This design was run with modified .lib files in place of the original ASAP7 PDK's. Gate delays, capacitances and power were changed (see the excerpt below), so these are not the results of the original ASAP7. The PDK's .lef, .gds and wire RC files are unchanged.

## config.mk

```make
export PLATFORM = asap7
export DESIGN_NAME = phase_sequencer
export DESIGN_NICKNAME = d
export VERILOG_FILES = /design/src/rtl/kappa3_pkg.sv /design/src/rtl/phase_bp_match.sv /design/src/rtl/phase_sequencer.sv
export SDC_FILE = /design/constraint.sdc
export NUM_CORES = 1
export LEC_CHECK = 0
export BC_NLDM_LIB_FILES = /design/modified/asap7sc7p5t_AO_RVT_FF_nldm_211120.lib /design/modified/asap7sc7p5t_INVBUF_RVT_FF_nldm_220122.lib /design/modified/asap7sc7p5t_OA_RVT_FF_nldm_211120.lib /design/modified/asap7sc7p5t_SIMPLE_RVT_FF_nldm_211120.lib /design/modified/asap7sc7p5t_SEQ_RVT_FF_nldm_220123.lib
export BUFFER_PORTS_ARGS = -buffer_cell BUFx4_ASAP7_75t_R
export CAP_MARGIN = 10
export CORE_UTILIZATION = 53
export CORNER = BC
export DETAILED_ROUTE_END_ITERATION = 8
export PLACE_DENSITY = 0.86
export RECOVER_POWER = 50
export SLEW_MARGIN = 10
export SYNTH_ARGS = -nofsm -noshare
export SYNTH_HDL_FRONTEND = slang
export SYNTH_SLANG_ARGS = --single-unit
export TNS_END_PERCENT = 50
```

## constraint.sdc

```tcl
# times in ps, capacitances in fF
create_clock -name clock -period 605 [get_ports clock]
set_input_delay 60.5 -clock clock [delete_from_list [all_inputs] [get_ports clock]]
set_output_delay 60.5 -clock clock [all_outputs]
set_load 2 [all_outputs]
```

## src/rtl/kappa3_pkg.sv

```systemverilog
// kappa3_pkg
// Shared definitions for the KAPPA3 light core control path.
// PH_* are the one-hot phase codes driven on cstate; the controller decodes
// the same constants. seq_state_t reuses them as its encoding so the state
// register can be presented on cstate directly.
package kappa3_pkg;

    localparam logic [3:0] PH_STOP = 4'b0000;
    localparam logic [3:0] PH_IF   = 4'b0001;
    localparam logic [3:0] PH_DE   = 4'b0010;
    localparam logic [3:0] PH_EX   = 4'b0100;
    localparam logic [3:0] PH_WB   = 4'b1000;

    typedef enum logic [3:0] {
        SEQ_STOP = PH_STOP,
        SEQ_IF   = PH_IF,
        SEQ_DE   = PH_DE,
        SEQ_EX   = PH_EX,
        SEQ_WB   = PH_WB
    } seq_state_t;

    typedef enum logic {
        MODE_RUN  = 1'b0,
        MODE_STEP = 1'b1
    } seq_mode_t;

endpackage

```

## src/rtl/phase_bp_match.sv

```systemverilog
// phase_bp_match
// PC breakpoint comparator for the phase sequencer.
// The PC register loads on the edge that ends WB, so the new PC is only
// visible in the following cycle. i_arm marks a WB->IF hand-off; r_check
// holds it for exactly that first IF cycle, which is when the compare is
// meaningful. An IF entered from STOP is never armed, so resuming or
// stepping from a breakpoint address proceeds past it.
// Ports:
//   clock      system clock
//   reset      synchronous active-low reset
//   i_arm      WB completing with IF as next phase
//   i_pc       current PC register value
//   i_bp_addr  breakpoint address
//   i_bp_en    breakpoint enable
//   o_match    breakpoint hit in the first IF cycle after WB
module phase_bp_match (
    input  logic        clock,
    input  logic        reset,
    input  logic        i_arm,
    input  logic [31:0] i_pc,
    input  logic [31:0] i_bp_addr,
    input  logic        i_bp_en,
    output logic        o_match
);

    logic r_check;

    always_ff @(posedge clock) begin
        if (!reset) begin
            r_check <= 1'b0;
        end else begin
            r_check <= i_arm;
        end
    end

    assign o_match = r_check & i_bp_en & (i_pc == i_bp_addr);

endmodule

```

## src/rtl/phase_sequencer.sv

```systemverilog
// phase_sequencer
// Multicycle phase sequencer for the KAPPA3 light core: one-hot IF/DE/EX/WB
// phase generation with run/step/stop control, memory wait-state stalling,
// optional PC breakpoint and a retired-instruction counter.
// Optional feature macro: PHASE_SEQ_BREAKPOINT_EN (breakpoint comparator and
// bp_hit; when undefined bp_addr/bp_en are ignored and bp_hit is 0).
// Ports:
//   clock, reset          system clock, synchronous active-low reset
//   run, step, stop       front-panel/host control (level, pulse, pulse)
//   mem_ack               memory completion for IF fetch / WB access
//   wb_mem                current instruction accesses memory in WB
//   pc, bp_addr, bp_en    PC value and breakpoint setup
//   cstate                one-hot phase, 0000 when stopped
//   phase_end             last cycle of phase; gates all datapath loads
//   running               cstate != STOP
//   bp_hit                sticky breakpoint-halt flag
//   instret               retired-instruction count
//
// state | meaning
// ------+---------------------------------------------------------------
// STOP  | halted; waits for step (single instruction) or run (continuous)
// IF    | instruction fetch; stalls until mem_ack; breakpoint check on
//       | the first cycle after WB
// DE    | decode, one cycle
// EX    | execute, one cycle
// WB    | write-back; stalls on mem_ack when wb_mem; retires instruction
module phase_sequencer
    import kappa3_pkg::*;
(
    input  logic        clock,
    input  logic        reset,
    input  logic        run,
    input  logic        step,
    input  logic        stop,
    input  logic        mem_ack,
    input  logic        wb_mem,
    input  logic [31:0] pc,
    input  logic [31:0] bp_addr,
    input  logic        bp_en,
    output logic [3:0]  cstate,
    output logic        phase_end,
    output logic        running,
    output logic        bp_hit,
    output logic [31:0] instret
);

    seq_state_t  r_state;
    seq_state_t  w_state_next;
    seq_mode_t   r_mode;
    seq_mode_t   w_mode_next;
    logic        r_stop_pending;
    logic [31:0] r_instret;
    logic        w_phase_end;
    logic        w_bp_stop;
    logic        w_bp_match;
    logic        w_retire;

    always_comb begin
        w_state_next = r_state;
        w_mode_next  = r_mode;
        w_phase_end  = 1'b0;
        w_bp_stop    = 1'b0;
        case (r_state)
            SEQ_STOP: begin
                if (stop) begin
                    w_state_next = SEQ_STOP;
                end else if (step) begin
                    w_state_next = SEQ_IF;
                    w_mode_next  = MODE_STEP;
                end else if (run) begin
                    w_state_next = SEQ_IF;
                    w_mode_next  = MODE_RUN;
                end
            end
            SEQ_IF: begin
                // A breakpoint hit abandons the fetch: phase_end stays low
                // so neither IR nor PC loads.
                if (w_bp_match) begin
                    w_state_next = SEQ_STOP;
                    w_bp_stop    = 1'b1;
                end else begin
                    w_phase_end = mem_ack;
                    if (mem_ack) begin
                        w_state_next = SEQ_DE;
                    end
                end
            end
            SEQ_DE: begin
                w_phase_end  = 1'b1;
                w_state_next = SEQ_EX;
            end
            SEQ_EX: begin
                w_phase_end  = 1'b1;
                w_state_next = SEQ_WB;
            end
            SEQ_WB: begin
                w_phase_end = wb_mem ? mem_ack : 1'b1;
                if (w_phase_end) begin
                    // stop in the completing cycle counts as pending
                    if ((r_mode == MODE_STEP) || r_stop_pending || stop || !run) begin
                        w_state_next = SEQ_STOP;
                    end else begin
                        w_state_next = SEQ_IF;
                    end
                end
            end
            default: begin
                w_state_next = SEQ_STOP;
            end
        endcase
    end

    assign w_retire = (r_state == SEQ_WB) & w_phase_end;

    always_ff @(posedge clock) begin
        if (!reset) begin
            r_state        <= SEQ_STOP;
            r_mode         <= MODE_RUN;
            r_stop_pending <= 1'b0;
            r_instret      <= 32'd0;
        end else begin
            r_state <= w_state_next;
            r_mode  <= w_mode_next;
            if (w_state_next == SEQ_STOP) begin
                r_stop_pending <= 1'b0;
            end else if (stop && (r_state != SEQ_STOP)) begin
                r_stop_pending <= 1'b1;
            end
            if (w_retire) begin
                r_instret <= r_instret + 32'd1;
            end
        end
    end

`ifdef PHASE_SEQ_BREAKPOINT_EN
    logic w_arm;
    logic r_bp_hit;

    assign w_arm = w_retire & (w_state_next == SEQ_IF);

    phase_bp_match u_bp_match (
        .clock     (clock),
        .reset     (reset),
        .i_arm     (w_arm),
        .i_pc      (pc),
        .i_bp_addr (bp_addr),
        .i_bp_en   (bp_en),
        .o_match   (w_bp_match)
    );

    always_ff @(posedge clock) begin
        if (!reset) begin
            r_bp_hit <= 1'b0;
        end else if ((r_state == SEQ_STOP) && (w_state_next != SEQ_STOP)) begin
            r_bp_hit <= 1'b0;
        end else if (w_bp_stop) begin
            r_bp_hit <= 1'b1;
        end
    end

    assign bp_hit = r_bp_hit;
`else
    logic w_unused_bp;

    // ports kept for a uniform top-level interface
    assign w_unused_bp = ^{pc, bp_addr, bp_en, w_bp_stop};
    assign w_bp_match  = 1'b0;
    assign bp_hit      = 1'b0;
`endif

    assign cstate    = r_state;
    assign running   = (r_state != SEQ_STOP);
    assign phase_end = w_phase_end;
    assign instret   = r_instret;

endmodule

```

## asap7_excerpts/config.mk

```make
# From asap7/config.mk (excerpt)
# A value set with ?= is a default, which the design's own settings replace.
export DONT_USE_CELLS          = *x1p*_ASAP7* *xp*_ASAP7*
export DONT_USE_CELLS          += SDF* ICG*
export IO_PLACER_H             ?= M4
export IO_PLACER_V             ?= M5
export PLACE_DENSITY ?= 0.60
export MIN_ROUTING_LAYER       ?= M2
export MIN_CLK_ROUTING_LAYER   ?= M4
export MAX_ROUTING_LAYER       ?= M7
```

## asap7_excerpts/tech.lef

```lef
# From asap7/lef/asap7_tech_1x_201209.lef (excerpt)
LAYER M1
  TYPE ROUTING ;
  DIRECTION VERTICAL ;
  PITCH 0.036 ;
  WIDTH 0.018 ;
END M1
LAYER M2
  TYPE ROUTING ;
  DIRECTION HORIZONTAL ;
  WIDTH 0.018 ;
  PITCH 0.045 0.036 ;
END M2
LAYER M3
  TYPE ROUTING ;
  DIRECTION VERTICAL ;
  PITCH 0.036 ;
  WIDTH 0.018 ;
END M3
LAYER M4
  TYPE ROUTING ;
  DIRECTION HORIZONTAL ;
  PITCH 0.048 ;
  WIDTH 0.024 ;
END M4
LAYER M5
  TYPE ROUTING ;
  DIRECTION VERTICAL ;
  PITCH 0.048 ;
  WIDTH 0.024 ;
END M5
LAYER M6
  TYPE ROUTING ;
  DIRECTION HORIZONTAL ;
  PITCH 0.064 ;
  WIDTH 0.032 ;
END M6
LAYER M7
  TYPE ROUTING ;
  DIRECTION VERTICAL ;
  PITCH 0.064 ;
  WIDTH 0.032 ;
  TYPE ROUTING ;
  DIRECTION VERTICAL ;
END M7
# From asap7/lef/asap7sc7p5t_28_R_1x_220121a.lef (excerpt)
SITE asap7sc7p5t
  CLASS CORE ;
  SIZE 0.054 BY 0.270 ;
END asap7sc7p5t
```

## asap7_excerpts/setRC.tcl

```tcl
# From asap7/setRC.tcl (excerpt)
# Resistance in kohm and capacitance in fF, per um of wire. Final timing uses extracted values instead.
set_layer_rc -layer M2 -resistance 4.62311E-02 -capacitance 1.84542E-01
set_layer_rc -layer M3 -resistance 3.63251E-02 -capacitance 1.53955E-01
set_layer_rc -layer M4 -resistance 2.03083E-02 -capacitance 1.89434E-01
set_layer_rc -layer M5 -resistance 1.93005E-02 -capacitance 1.71593E-01
set_layer_rc -layer M6 -resistance 1.18619E-02 -capacitance 1.76146E-01
set_layer_rc -layer M7 -resistance 1.25311E-02 -capacitance 1.47030E-01
set_wire_rc -signal -resistance 3.23151E-02 -capacitance 1.73323E-01
set_wire_rc -clock -resistance 5.13971E-02 -capacitance 1.44549E-01
```

## asap7_excerpts/modified/cells.lib

```liberty
/* modified .lib (not the original values) */
/* An excerpt, not the whole library; the values are the modified ones that the flow read. It holds,
   for a selection of cell families, the type with the most total area after synthesis of the first
   run. It also covers part of the worst setup path after layout of the first run. Delay tables are
   given for some arcs of that path, cut to the rows and columns near its slews and loads. Where
   several tables fit an arc's edges, the slowest sets its delay; tables that set no delay on this
   path are left out. Further tables are examples, with their first few index points only. All files
   have the units and conditions of the first. Other cells, attributes and tables are omitted. */
/* /design/modified/asap7sc7p5t_AO_RVT_FF_nldm_211120.lib (modified) */
library (asap7sc7p5t_AO_RVT_FF_nldm_211120) {
  delay_model : table_lookup;
  capacitive_load_unit (1,ff);
  leakage_power_unit : "1pW";
  time_unit : "1ps";
  voltage_unit : "1V";
  input_threshold_pct_fall : 50;
  input_threshold_pct_rise : 50;
  nom_voltage : 0.77;
  output_threshold_pct_fall : 50;
  output_threshold_pct_rise : 50;
  slew_lower_threshold_pct_fall : 10;
  slew_lower_threshold_pct_rise : 10;
  slew_upper_threshold_pct_fall : 90;
  slew_upper_threshold_pct_rise : 90;
  lu_table_template (delay_template_7x7_x1) {
    variable_1 : input_net_transition;
    variable_2 : total_output_net_capacitance;
  }
  cell (AO21x1_ASAP7_75t_R) {
    area : 0.08748;
    leakage_power () {
      value : 80.3748;
    }
    pin (Y) {
      direction : output;
      function : "(A1 * A2) + (B)";
      timing () {
        related_pin : "B";
        timing_sense : positive_unate;
        timing_type : combinational;
        when : "(!A1 * A2)";
        cell_fall (delay_template_7x7_x1) {
          index_1 ("5, 10");
          index_2 ("0.72, 1.44");
          values ( \
            "13.6372, 15.6237", \
            "14.6516, 16.6397" \
          );
        }
      }
    }
    pin (A1) {
      direction : input;
      capacitance : 0.731609;
      rise_capacitance : 0.731609;
      fall_capacitance : 0.721684;
    }
    pin (A2) {
      direction : input;
      capacitance : 0.748324;
      rise_capacitance : 0.748324;
      fall_capacitance : 0.748121;
    }
    pin (B) {
      direction : input;
      capacitance : 0.748666;
      rise_capacitance : 0.739645;
      fall_capacitance : 0.748666;
    }
  }
}
/* /design/modified/asap7sc7p5t_INVBUF_RVT_FF_nldm_220122.lib (modified) */
library (asap7sc7p5t_INVBUF_RVT_FF_nldm_211120) {
  lu_table_template (delay_template_7x7_x1) {
    variable_1 : input_net_transition;
    variable_2 : total_output_net_capacitance;
  }
  power_lut_template (power_template_7x7_x1) {
    variable_1 : input_transition_time;
    variable_2 : total_output_net_capacitance;
  }
  cell (BUFx2_ASAP7_75t_R) {
    area : 0.0729;
    leakage_power () {
      value : 84.3692;
    }
    pin (Y) {
      direction : output;
      function : "A";
    }
    pin (A) {
      direction : input;
      capacitance : 0.675139;
      rise_capacitance : 0.675139;
      fall_capacitance : 0.674746;
    }
  }
  cell (BUFx4_ASAP7_75t_R) {
    area : 0.10206;
    pin (Y) {
      direction : output;
      function : "A";
      timing () {
        related_pin : "A";
        timing_sense : positive_unate;
        timing_type : combinational;
        cell_fall (delay_template_7x7_x1) {
          index_1 ("5, 10, 20");
          index_2 ("2.88, 5.76, 11.52");
          values ( \
            "16.8631, 19.146, 22.9363", \
            "18.2031, 20.5279, 24.3318", \
            "21.2903, 23.6015, 27.4037" \
          );
        }
      }
    }
    pin (A) {
      direction : input;
      capacitance : 0.6809;
      rise_capacitance : 0.6809;
      fall_capacitance : 0.680342;
    }
  }
  cell (INVx1_ASAP7_75t_R) {
    area : 0.04374;
    leakage_power () {
      value : 38.4871;
    }
    pin (Y) {
      direction : output;
      function : "!A";
      timing () {
        related_pin : "A";
        timing_sense : negative_unate;
        timing_type : combinational;
        cell_fall (delay_template_7x7_x1) {
          index_1 ("40, 80");
          index_2 ("1.44, 2.88, 5.76");
          values ( \
            "7.54969, 10.8427, 15.8049", \
            "9.5845, 13.9322, 20.6636" \
          );
        }
      }
      internal_power () {
        related_pin : "A";
        rise_power (power_template_7x7_x1) {
          index_1 ("5, 10, 20");
          index_2 ("0.72, 1.44, 2.88");
          values ( \
            "0.143625, 0.14792, 0.151445", \
            "0.138286, 0.140871, 0.143488", \
            "0.140151, 0.141161, 0.142004" \
          );
        }
      }
    }
    pin (A) {
      direction : input;
      capacitance : 0.916179;
      rise_capacitance : 0.916129;
      fall_capacitance : 0.916179;
    }
  }
}
/* /design/modified/asap7sc7p5t_OA_RVT_FF_nldm_211120.lib (modified) */
library (asap7sc7p5t_OA_RVT_FF_nldm_211120) {
  lu_table_template (delay_template_7x7_x1) {
    variable_1 : input_net_transition;
    variable_2 : total_output_net_capacitance;
  }
  cell (OA21x2_ASAP7_75t_R) {
    area : 0.10206;
    pin (Y) {
      direction : output;
      function : "(A1 * B) + (A2 * B)";
      timing () {
        related_pin : "A2";
        timing_sense : positive_unate;
        timing_type : combinational;
        cell_fall (delay_template_7x7_x1) {
          index_1 ("5, 10");
          index_2 ("1.44, 2.88, 5.76");
          values ( \
            "13.3437, 15.3069, 18.5645", \
            "14.4474, 16.3703, 19.625" \
          );
        }
      }
    }
    pin (A1) {
      direction : input;
      capacitance : 0.618357;
      rise_capacitance : 0.61012;
      fall_capacitance : 0.618357;
    }
    pin (A2) {
      direction : input;
      capacitance : 0.64849;
      rise_capacitance : 0.64849;
      fall_capacitance : 0.648421;
    }
    pin (B) {
      direction : input;
      capacitance : 0.636321;
      rise_capacitance : 0.636321;
      fall_capacitance : 0.629252;
    }
  }
  cell (OA31x2_ASAP7_75t_R) {
    area : 0.2187;
    leakage_power () {
      value : 164.503;
    }
    pin (Y) {
      direction : output;
      function : "(A1 * B1) + (A2 * B1) + (A3 * B1)";
    }
    pin (A1) {
      direction : input;
      capacitance : 0.976859;
      rise_capacitance : 0.958731;
      fall_capacitance : 0.976859;
    }
    pin (A2) {
      direction : input;
      capacitance : 0.981166;
      rise_capacitance : 0.965254;
      fall_capacitance : 0.981166;
    }
    pin (A3) {
      direction : input;
      capacitance : 1.15869;
      rise_capacitance : 1.15869;
      fall_capacitance : 1.1571;
    }
    pin (B1) {
      direction : input;
      capacitance : 0.556164;
      rise_capacitance : 0.556164;
      fall_capacitance : 0.54864;
    }
  }
}
/* /design/modified/asap7sc7p5t_SIMPLE_RVT_FF_nldm_211120.lib (modified) */
library (asap7sc7p5t_SIMPLE_RVT_FF_nldm_250407) {
  lu_table_template (delay_template_7x7) {
    variable_1 : input_net_transition;
    variable_2 : total_output_net_capacitance;
  }
  power_lut_template (power_template_7x7) {
    variable_1 : input_transition_time;
    variable_2 : total_output_net_capacitance;
  }
  cell (AND2x2_ASAP7_75t_R) {
    area : 0.08748;
    cell_leakage_power : 174.554;
    leakage_power () {
      value : 174.554;
    }
    pin (Y) {
      direction : output;
      function : "(A * B)";
      timing () {
        related_pin : "A";
        timing_sense : positive_unate;
        timing_type : combinational;
        cell_fall (delay_template_7x7) {
          index_1 ("10, 20");
          index_2 ("1.44, 2.88");
          values ( \
            "14.6759, 16.684", \
            "17.636, 19.6451" \
          );
        }
      }
      internal_power () {
        related_pin : "B";
        rise_power (power_template_7x7) {
          index_1 ("5, 10");
          index_2 ("1.44, 2.88, 5.76");
          values ( \
            "0.467754, 0.483374, 0.498408", \
            "0.460681, 0.474334, 0.49089" \
          );
        }
      }
    }
    pin (A) {
      direction : input;
      capacitance : 0.520285;
      rise_capacitance : 0.520285;
      fall_capacitance : 0.509897;
    }
    pin (B) {
      direction : input;
      capacitance : 0.53085;
      rise_capacitance : 0.530048;
      fall_capacitance : 0.53085;
    }
  }
  cell (NAND2x1_ASAP7_75t_R) {
    area : 0.08748;
    cell_leakage_power : 138.013;
    leakage_power () {
      value : 138.013;
    }
    pin (Y) {
      direction : output;
      function : "(!A) + (!B)";
      timing () {
        related_pin : "A";
        timing_sense : negative_unate;
        timing_type : combinational;
        cell_rise (delay_template_7x7) {
          index_1 ("5, 10, 20");
          index_2 ("0.72, 1.44, 2.88");
          values ( \
            "5.89375, 7.41547, 10.3735", \
            "7.13942, 8.67023, 11.6484", \
            "9.34367, 11.1651, 14.2606" \
          );
        }
      }
    }
    pin (A) {
      direction : input;
      capacitance : 1.24083;
      rise_capacitance : 1.24083;
      fall_capacitance : 1.20211;
    }
    pin (B) {
      direction : input;
      capacitance : 1.24263;
      rise_capacitance : 1.24078;
      fall_capacitance : 1.24263;
    }
  }
  cell (NOR2x1_ASAP7_75t_R) {
    area : 0.08748;
    cell_leakage_power : 50.0015;
    leakage_power () {
      value : 50.0015;
    }
    pin (Y) {
      direction : output;
      function : "(!A * !B)";
      timing () {
        related_pin : "A";
        timing_sense : negative_unate;
        timing_type : combinational;
        cell_rise (delay_template_7x7) {
          index_1 ("5, 10, 20");
          index_2 ("0.72, 1.44, 2.88");
          values ( \
            "4.39324, 5.61638, 8.0087", \
            "5.18236, 6.44454, 8.84883", \
            "6.199, 7.70387, 10.3754" \
          );
        }
      }
    }
    pin (A) {
      direction : input;
      capacitance : 1.49253;
      rise_capacitance : 1.44227;
      fall_capacitance : 1.49253;
    }
    pin (B) {
      direction : input;
      capacitance : 1.51274;
      rise_capacitance : 1.51274;
      fall_capacitance : 1.51006;
    }
  }
  cell (OR3x1_ASAP7_75t_R) {
    area : 0.08748;
    cell_leakage_power : 91.0084;
    leakage_power () {
      value : 91.0084;
    }
    pin (Y) {
      direction : output;
      function : "(A) + (B) + (C)";
      timing () {
        related_pin : "A";
        timing_sense : positive_unate;
        timing_type : combinational;
        cell_rise (delay_template_7x7) {
          index_1 ("5, 10");
          index_2 ("0.72, 1.44");
          values ( \
            "8.98698, 10.8595", \
            "10.253, 12.1279" \
          );
        }
      }
    }
    pin (A) {
      direction : input;
      capacitance : 0.83673;
      rise_capacitance : 0.83673;
      fall_capacitance : 0.835158;
    }
    pin (B) {
      direction : input;
      capacitance : 0.784879;
      rise_capacitance : 0.769869;
      fall_capacitance : 0.784879;
    }
    pin (C) {
      direction : input;
      capacitance : 0.827223;
      rise_capacitance : 0.810449;
      fall_capacitance : 0.827223;
    }
  }
  cell (TIELOx1_ASAP7_75t_R) {
    area : 0.04374;
    cell_leakage_power : 1.84583;
    leakage_power () {
      value : 1.84583;
    }
    pin (L) {
      direction : output;
      function : "0";
    }
  }
  cell (XNOR2x2_ASAP7_75t_R) {
    area : 0.16038;
    cell_leakage_power : 270.139;
    leakage_power () {
      value : 270.139;
    }
    pin (Y) {
      direction : output;
      function : "(A * B) + (!A * !B)";
      timing () {
        related_pin : "A";
        timing_sense : non_unate;
        timing_type : combinational;
        cell_rise (delay_template_7x7) {
          index_1 ("5, 10, 20");
          index_2 ("1.44, 2.88, 5.76");
          values ( \
            "20.9427, 23.2327, 27.3442", \
            "22.1096, 24.4051, 28.5125", \
            "24.152, 26.4446, 30.5626" \
          );
        }
      }
    }
    pin (A) {
      direction : input;
      capacitance : 1.0606;
      rise_capacitance : 1.05431;
      fall_capacitance : 1.0606;
    }
    pin (B) {
      direction : input;
      capacitance : 0.994053;
      rise_capacitance : 0.994053;
      fall_capacitance : 0.899853;
    }
  }
}
/* /design/modified/asap7sc7p5t_SEQ_RVT_FF_nldm_220123.lib (modified) */
library (asap7sc7p5t_SEQ_RVT_FF_nldm_220123) {
  lu_table_template (delay_template_7x7) {
    variable_1 : input_net_transition;
    variable_2 : total_output_net_capacitance;
  }
  power_lut_template (passive_power_template_7x1) {
    variable_1 : input_transition_time;
  }
  cell (DFFHQNx1_ASAP7_75t_R) {
    area : 0.2916;
    leakage_power () {
      value : 155.219;
    }
    pin (QN) {
      direction : output;
      function : "IQN";
      timing () {
        related_pin : "CLK";
        timing_sense : non_unate;
        timing_type : rising_edge;
        cell_rise (delay_template_7x7) {
          index_1 ("20, 40");
          index_2 ("2.88, 5.76, 11.52");
          values ( \
            "41.0702, 49.0941, 63.1363", \
            "44.335, 52.358, 66.4" \
          );
        }
      }
    }
    pin (CLK) {
      direction : input;
      capacitance : 0.558551;
      rise_capacitance : 0.55367;
      fall_capacitance : 0.558551;
      internal_power () {
        when : "(!D * !QN)";
        fall_power (passive_power_template_7x1) {
          index_1 ("5, 10, 20");
          values ( \
            "0.744537, 0.738527, 0.733178" \
          );
        }
      }
    }
    pin (D) {
      direction : input;
      capacitance : 0.664844;
      rise_capacitance : 0.664844;
      fall_capacitance : 0.662604;
    }
    ff (IQN,IQNN) {
      clocked_on : "CLK";
      next_state : "!D";
    }
  }
}
```

The following results are with the modified .lib, not the original.
# After elaboration in Yosys (flattened, before gate mapping)
# Index checks and enable logic that the tools add are counted.
[word_totals]
ff_bits = 38
[classes]
n_reduce_logical = 12
eq_ne = 4
add_sub_neg = 1
n_mux = 11
bitwise_logic = 3
[op_table]
columns = ["cell", "n"]
rows = [
  ["adder 32 x 1 -> 32 bit, second input constant", 1],
  ["two-way mux 4 bit", 5],
  ["case mux 4 bit (5 select lines)", 1],
  ["zero test 4 bit", 2],
  ["equality test 4 x 1 -> 1 bit, second input constant", 1],
  ["equality test 4 x 2 -> 1 bit, second input constant", 1],
  ["equality test 4 x 3 -> 1 bit, second input constant", 1],
  ["equality test 4 bit, second input constant", 1],
  ["two-way mux 1 bit", 4],
  ["nonzero test 4 bit", 1],
  ["OR reduction 2 bit", 2],
  ["logical OR 1 bit", 3],
  ["case mux 1 bit (3 select lines)", 1],
  ["AND reduction 3 bit", 1],
  ["NOT 1 bit", 2],
  ["nonzero test 2 bit", 1],
  ["AND 1 bit", 1],
  ["logical AND 1 bit", 1],
  ["zero test 1 bit", 1],
]

# Logic depth before layout (Yosys ltp)
# Gate-level depths: netlist of the first run.
[logic_depth]
ltp_word = 8
depth_mapped = 7
mapped_depth_nobuf = 5

# Least setup slack after synthesis of the first run
# No wires, ideal clock.
[synth_timing]
kind = "register -> register"
from = "reg r_instret[0], in the netlist instret[0]"
to = "reg r_instret[23], in the netlist instret[23]"
n_path_buf = 0
arrival_time_ps = 185.9
stages_incl_launch_ff = 6
period_less_slack_ps = 199.0
setup_slack_ps = 406.0
setup_ps = 13.2
cell_sequence = "DFFHQNx1 -> OR3x1 -> OR4x1 -> OR5x1 -> XNOR2x2 -> AND2x2"
[synth_between]
elab_chain_len = 1
[synth_lines]
columns = ["item", "line_no", "rtl"]
rows = [
  ["from (decl)", "phase_sequencer.sv:52", "logic [31:0] r_instret;"],
  ["from (signal assigned)", "phase_sequencer.sv:130", "r_instret <= r_instret + 32'd1;"],
  ["adder 32 x 1 -> 32 bit", "phase_sequencer.sv:130", ""],
]
# No other way between the ends.
# A chain may end at the register's enable or synchronous reset.

# Worst setup path in the final report of the first run
[layout_timing]
from = "reg r_state[2], in the netlist cstate[2]"
to = "out phase_end"
[layout_between]
elab_chain_len = 3
elab_cells_between_ends = 6
classes_between = "eq/ne (4); mux (1); reduce/logical (1)"
[layout_lines]
columns = ["item", "line_no", "rtl"]
rows = [
  ["from (decl)", "phase_sequencer.sv:47", "seq_state_t r_state;"],
  ["from (signal assigned)", "phase_sequencer.sv:122", "r_state <= w_state_next;"],
  ["equality test 4 x 3 -> 1 bit or equality test 4 x 2 -> 1 bit (tied branches)", "phase_sequencer.sv:63", "case (r_state)"],
  ["OR reduction 2 bit (no line)", "--", ""],
  ["case mux 1 bit (3 select lines) *", "phase_sequencer.sv:63", ""],
  ["to (decl)", "phase_sequencer.sv:41", "output logic phase_end,"],
]
# Every way passes the cells marked *; elsewhere a longest branch is shown, timed or not.

# Cells and area after synthesis of the first run, for the excerpt's cell types
[synth_cells_by_type]
columns = ["cell", "n", "total_area_um2"]
rows = [
  ["DFFHQNx1", 38, 11.081],
  ["INVx1", 43, 1.881],
  ["AND2x2", 16, 1.400],
  ["OR3x1", 16, 1.400],
  ["OA31x2", 6, 1.312],
  ["BUFx2", 15, 1.094],
  ["NOR2x1", 12, 1.050],
  ["XNOR2x2", 6, 0.962],
  ["OA21x2", 9, 0.919],
  ["AO21x1", 10, 0.875],
  ["NAND2x1", 5, 0.437],
  ["TIELOx1", 1, 0.044],
  ["other types (19)", 86, 9.564],
  ["all cells", 263, 32.018],
]

# Worst setup path after layout of the first run, arc by arc
# Extracted parasitics: loads include the wires, and delays are computed at the effective capacitance, not at the whole load.
[layout_path_start]
kind = "register -> output"
launch_clk_at_ps = 35.9
[layout_arcs]
columns = ["cell", "pins", "edge_in_out", "input_wire_delay_ps", "input_slew_ps", "fanout", "load_fF", "cell_delay_ps", "out_arrival_ps"]
rows = [
  ["DFFHQNx1", "CLK->QN", "rise->rise", 0.0, 24.2, 8, 7.62, 54.1, 90.0],
  ["INVx1", "A->Y", "rise->fall", 0.5, 47.7, 3, 2.12, 9.5, 100.0],
  ["AND2x2", "A->Y", "fall->fall", 0.1, 12.4, 1, 0.75, 14.4, 114.5],
  ["OA21x2", "A2->Y", "fall->fall", 0.1, 6.0, 2, 1.44, 13.5, 128.1],
  ["AO21x1", "B->Y", "fall->fall", 0.1, 6.6, 1, 0.90, 14.4, 142.6],
  ["AO21x1", "A2->Y", "fall->fall", 0.1, 7.3, 1, 0.94, 13.4, 156.1],
  ["BUFx4", "A->Y", "fall->fall", 0.1, 8.2, 1, 2.22, 17.2, 173.4],
]
[layout_path_end]
arrival_time_ps = 173.6
t_required_ps = 544.5
setup_slack_ps = 370.9

The following results are with the modified .lib, not the original.
==> results.py, run 1 <==
metrics = {
    "die": {
        "initial_core_util_pct": 54.8,
        "die-area_um2": 95.5,
        "ios": 111,
        "die_h_um": 9.77,
        "core-area_um2": 58.4,
        "rows": 28,
        "die_x_um": 9.77,
    },
    "worst_setup_path": {
        "path_class": "flip-flop to output port",
        "crit_chain": "INVx1 -> AND2x2 -> OA21x2 -> AO21x1 -> AO21x1 -> BUFx4",
        "r2r_slack_ps": 389,
        "path_common_cell": "AO21x1",
        "arrival_ps": 174,
        "r2r_cells": 5,
        "max_stage_delay_ps": 54,
        "start_kind": "flip-flop",
        "critPathRequiredTime_ps": 545,
        "cpMaxStageDelayCell": "DFFHQNx1",
        "critPathCaptureType": "output port",
        "timing.rr.end": "instret[28]",
        "path_max_fanout": 8,
        "r2r_start": "instret[11]",
        "endpoint": "phase_end",
        "startpoint": "cstate[2]",
    },
    "synthesis": {
        "ys.flop_type": "DFFHQNx1",
        "syn_area_um2": 32.0,
        "synth_most_common_cell": "INVx1",
        "ys_types": 31,
        "ys_ff_latch": 38,
        "ys.warnings.count": 1,
        "synthAdderAreaFrac_pct": 0,
        "synth-simple-area-share_pct": 32.5,
        "synth-seq-area-share_pct": 34.6,
        "synth_top_area_cell": "DFFHQNx1",
        "synth_compound_area_share_pct": 19.8,
        "async_flop_share_pct": 0,
        "syn_nets": 335,
        "ys_top_cells_by_area": "DFFHQNx1 35%, INVx1 5.9%, AND2x2 4.4%",
        "synth_top_area_share_pct": 34.6,
        "synthTopCellsByCount": "43 x INVx1, 38 x DFFHQNx1, 16 x AND2x2, 16 x OR3x1",
        "avgSynthCellArea_um2": 0.122,
        "yosys.area_share.xor_xnor_pct": 3.01,
        "synth_cells": 263,
        "synth_comb_area_leader": "simple AND/OR/NAND/NOR gates",
    },
    "layout": {
        "drive_above_1_share_pct": 38.9,
        "seqCellArea_um2": 11.1,
        "fin_cells": 354,
        "area_growth_pct": 17.1,
        "antennaDiodeCount": 0,
        "fillerInstances": 303,
        "final_util_pct": 64.2,
        "multiInputGateArea_um2": 17.7,
        "final_nets": 369,
    },
    "clock_network": {
        "clock_path_buffers": 2,
        "cts_setup_buffers": 0,
        "numCtsBuffers": 5,
        "cts_tree": "built",
        "insertion_delay_ps": 36,
        "cts_resized": 0,
        "cts-root-buf": "BUFx2",
        "htreeDepth": 2,
        "clkTransAtPathRegs_ps": 24,
        "cts.sinks": 38,
        "ctsHoldBuffers": 0,
    },
    "sta": {
        "rsz0062_at_grt": "false",
        "worstMarginPinSlew_ps": 67.5,
        "hold_ws_ps": 36.9,
        "fmax_ghz": 4.27,
        "drv_slew": 0,
        "setup_viol": 0,
        "skew_ps": 3.23,
        "max-slew-margin-rel_pct": 78.9,
        "period_minus_slack_ps": 234,
        "fin_crit_sh_pct": 38.7,
        "setup_tns_ps": 0,
        "hold_violations": 0,
    },
    "detailed_routing": {
        "drt.antenna.violating_nets": 0,
        "vias": 2380,
        "drt-total-wl_um": 564,
        "vias_per_cell": 6.72,
        "drt_iter0_drc": 73,
        "drt-pass1-iter-count": 4,
        "wl_per_cell_um": 1.59,
        "route.detailed.drc": 0,
    },
    "place": {
        "dp_hpwl_um": 412,
        "placedCellCount": 346,
        "io_buffers": 44,
        "gp_congestion": 0.550,
    },
    "global_routing": {
        "grt_pass1_vias": 2214,
        "grt_util_all_layers_pct": 7.29,
        "overflow": 0,
        "grt_max_degree": 45,
        "grt_pass1_wl_um": 939,
    },
    "min_path": {
        "min_path_cells": 2,
        "hold_start": "mem_ack",
        "hold_class": "input port to flip-flop",
    },
    "run_status": {
        "outcome": "completed",
    },
    "pwr": {
        "leakage_nw": 29.5,
        "powerDensity_nw_per_um2": 4390,
        "ir_worst_vdd_uv": 1300,
    },
    "run": {
        "drv_cap": 0,
    },
}
==> worst max-delay path: cells and delay by family, from the launching register on <==
family | cells | cell delay [ps]
AOI/OAI and AO/OA | 3 | 41
buffers and inverters | 2 | 27
DFF | 1 | 54
and+or+nand+nor | 1 | 14
==> routing by layer <==
| layer | part of all wire [%] | GRT usage (%) | up-vias | wire (um) |
|---|---|---|---|---|
| M6 | 0 | 0 | 0 | 0 |
| M5 | 3.9 | 3.23 | 0 | 22 |
| M1 | - | - | 975 | - |
| M3 | 47 | 14.1 | 135 | 266 |
| M2 | 41 | 16.4 | 1240 | 229 |
| M7 | 0 | 0 | - | 0 |
| M4 | 8.0 | 1.84 | 30 | 45 |
==> power by group <==
part | total [mW] | switching (mW) | internal, mW
clock network | 0.0548 | 0.0338 | 0.0210
logic | 0.0118 | 0.00619 | 0.00559
registers | 0.0979 | 0.00119 | 0.0967
total | 0.164 | 0.0412 | 0.123
==> through the flow <==
step                area (um^2)  setup slack, ps  total power, mW
detailed placement         36.8              391            0.114
global placement           36.8              391            0.114
CTS                        37.5              372            0.165
finish                     37.5              371            0.164
global route               37.5              366            0.168
floorplan                  32.0              406            0.110
==> final cells by class <==
class                   count  share of cell area (%)
clock buffers               7                    1.63
clock inverters             1                   0.156
inverters                  43                    5.02
multi-input cells         164                    47.2
flip-flops and latches     38                    29.6
well taps                  56                    4.36
tie cells                   1                   0.117
repair buffers             44                    12.0
==> worst min path at each step <==
stage	end	slack, ps
detailed placement	instret[10]	44
CTS	cstate[1]	36
global route	cstate[1]	36
finish	cstate[1]	37
global placement	instret[10]	44
floorplan	instret[10]	42
==> cell usage in the layout, fill, tap and decap left out, types with 2 or more instances in the layout <==
cell / netlist / routed
AND2x2: 16 / 16
OR5x1: 2 / 2
AO211x2: 2 / 2
AO21x1: 10 / 10
AO221x1: 2 / 2
AND5x1: 8 / 8
BUFx4: 0 / 44
AO21x2: 3 / 3
BUFx2: 15 / 6
DFFHQNx1: 38 / 38
OR4x2: 3 / 3
OA31x2: 6 / 6
OR4x1: 12 / 12
NOR2x1: 12 / 12
INVx1: 43 / 43
NAND2x1: 5 / 5
AND4x1: 8 / 8
OR3x1: 16 / 16
OR2x2: 9 / 9
OA21x2: 9 / 9
OA211x2: 8 / 8
OAI21x1: 7 / 7
AND3x1: 15 / 15
XNOR2x2: 6 / 6
==> state kept, by name, indices dropped and copies added, names as in the netlist <==
signal / count
r_mode: 1
cstate: 4
instret: 32
r_stop_pending: 1
==> logic make-up (layout without fill, tap and decap cells) <==
kind of cell | count (synthesis) | count (layout)
AOI/OAI and AO/OA | 49 | 49
xor gates and xnor gates | 6 | 6
buffers and inverters | 60 | 95
DFF | 38 | 38
other | 1 | 1
and+or+nand+nor | 109 | 109
Power figures use the tool's default switching activity.
==> inputs of run 2 (changes only) <==
- CORE_UTILIZATION: 53 -> 49
- PLACE_DENSITY: 0.86 -> 0.81
- clock period: 605 -> 240 ps (I/O delays scaled with it)
The following results are with the modified .lib, not the original.
==> run 2 against run 1 <==
  * Die area up 6.5%
  * First-iteration DRC count shrank 38%
  * Design area increased by 0.78%
  * Critical path type is now flip-flop to flip-flop
  * Sequential cell count unchanged
  * Clock skew increased by 0.26 ps
  * Sequential share of layout area is 0.23 points lower
  * Setup slack worse by 350 ps
  * Total power grew to 2.5 times the previous value
  * Count of clock-buffer cells in the layout did not move
  * Utilization down 4.2 points
  * Global-route usage decreased by 0.12 points
  * Via count shrank 0.80%
==> results.py, run 2 (synthesized netlist as in run 1, its figures left out) <==
metrics = {
    "worst_setup_path": {
        "path_common_cell": "OR4x2",
        "path_max_fanout": 11,
        "critPathRequiredTime_ps": 276,
        "start_kind": "flip-flop",
        "cpMaxStageDelayCell": "DFFHQNx1",
        "arrival_ps": 251,
        "max_stage_delay_ps": 45,
        "path_class": "flip-flop to flip-flop",
        "critPathCaptureType": "flip-flop",
        "crit_chain": "OR4x2 -> OR4x2 -> OR3x1 -> OR4x1 -> AO21x2",
    },
    "pwr": {
        "leakage_nw": 29.8,
        "ir_worst_vdd_uv": 2630,
        "finalPower_mw": 0.416,
        "powerDensity_nw_per_um2": 11000,
    },
    "die": {
        "initial_core_util_pct": 50.8,
        "die-area_um2": 102,
        "core-area_um2": 63.0,
        "ios": 111,
        "die_h_um": 10.1,
        "rows": 29,
        "die_x_um": 10.1,
    },
    "run_status": {
        "outcome": "completed",
    },
    "layout": {
        "drive_above_1_share_pct": 39.5,
        "final_cell_mix": "44 x BUFx4, 43 x INVx1, 38 x DFFHQNx1",
        "area_growth_pct": 18.0,
        "fin_cells": 359,
        "final_common_cell": "BUFx4",
        "final_util_pct": 60.0,
        "antennaDiodeCount": 0,
        "fillerInstances": 346,
        "final_nets": 372,
        "largest_reg_flops": 32,
    },
    "run": {
        "drv_cap": 0,
    },
    "clock_network": {
        "numCtsBuffers": 5,
        "insertion_delay_ps": 36,
        "cts_resized": 0,
        "cts-root-buf": "BUFx2",
        "ctsHoldBuffers": 0,
        "cts_tree": "built",
        "htreeDepth": 2,
        "clkTransAtPathRegs_ps": 25,
        "cts.sinks": 38,
        "cts_setup_buffers": 0,
        "clock_path_buffers": 2,
    },
    "place": {
        "dp_hpwl_um": 429,
        "io_buffers": 44,
        "placedCellCount": 350,
        "gp_congestion": 0.537,
    },
    "sta": {
        "drv_slew": 0,
        "setup_viol": 0,
        "hold_violations": 0,
        "fin_crit_sh_pct": 89.6,
        "hold_ws_ps": 10.3,
        "worstMarginPinSlew_ps": 67.5,
        "setup_tns_ps": 0,
        "max-slew-margin-rel_pct": 78.9,
        "period_minus_slack_ps": 215,
        "skew_ps": 3.49,
        "rsz0062_at_grt": "false",
        "fmax_ghz": 4.65,
    },
    "detailed_routing": {
        "vias": 2361,
        "drt.antenna.violating_nets": 0,
        "drt-total-wl_um": 582,
        "vias_per_cell": 6.58,
        "drt_iter0_drc": 45,
        "wl_per_cell_um": 1.62,
        "m2_length_um": 221,
        "drt-pass1-iter-count": 3,
        "route.detailed.drc": 0,
        "m3WireLength_um": 287,
        "dr_wl_m4_um": 55,
    },
    "min_path": {
        "hold_class": "input port to flip-flop",
    },
    "global_routing": {
        "grt_util_all_layers_pct": 7.17,
        "overflow": 0,
        "grt_pass1_wl_um": 957,
        "grt_max_degree": 45,
        "grt_pass1_vias": 2278,
    },
}
run 2: cell count changes in the layout (fill, tap and decap cells not counted):
cell	previous run	this run
BUFx3	0	1
BUFx2	6	8
run 2: stage by stage:
| step | setup slack, ps | instance area, um^2 |
|---|---|---|
| 3_3_place_gp | 26.6 | 37.0 |
| 4_1_cts | 26.6 | 37.7 |
| 2_1_floorplan | 41.0 | 32.0 |
| 6_report | 25.1 | 37.8 |
| 5_1_grt | 20.3 | 37.8 |
| 3_5_place_dp | 25.5 | 37.0 |
run 2: path summary, 6_finish.rpt:
path               startpoint     endpoint  slack (ps)  depth (start not counted)
hold reg to reg    instret[9]  instret[10]          43                          2
setup reg to reg  instret[13]  instret[26]          25                          5
setup / recovery  instret[13]  instret[26]          25                          5
hold / removal        mem_ack    cstate[1]          10                          3
run 2: critical path, delay by kind of cell (launching register included):
kind | cells | cell delay (ps)
AO/OA/AOI/OAI | 1 | 16
flip-flops | 1 | 45
AND/OR/NAND/NOR | 4 | 151
run 2: area by class of cell:
| type | count | area [um^2] | area share [%] |
|---|---|---|---|
| tie | 1 | 0.0437 | 0.116 |
| clock buffer | 7 | 0.612 | 1.62 |
| sequential | 38 | 11.1 | 29.3 |
| multi-input combinational | 164 | 17.7 | 46.8 |
| clock inverter | 1 | 0.0583 | 0.154 |
| inverter | 43 | 1.88 | 4.98 |
| timing repair buffer | 47 | 4.72 | 12.5 |
| tap | 58 | 1.69 | 4.48 |
run 2: routing by layer:
metal | part of all wire, % | track usage (%)
M7 | 0 | 0
M6 | 0 | 0
M5 | 3.1 | 2.20
M4 | 9.5 | 3.04
M3 | 49 | 14.4
M2 | 38 | 15.3
run 2: power by group:
| group | internal (mW) | switching (mW) | total (mW) |
|---|---|---|---|
| clock network | 0.0530 | 0.0864 | 0.139 |
| logic | 0.0144 | 0.0161 | 0.0305 |
| registers | 0.244 | 0.00291 | 0.247 |
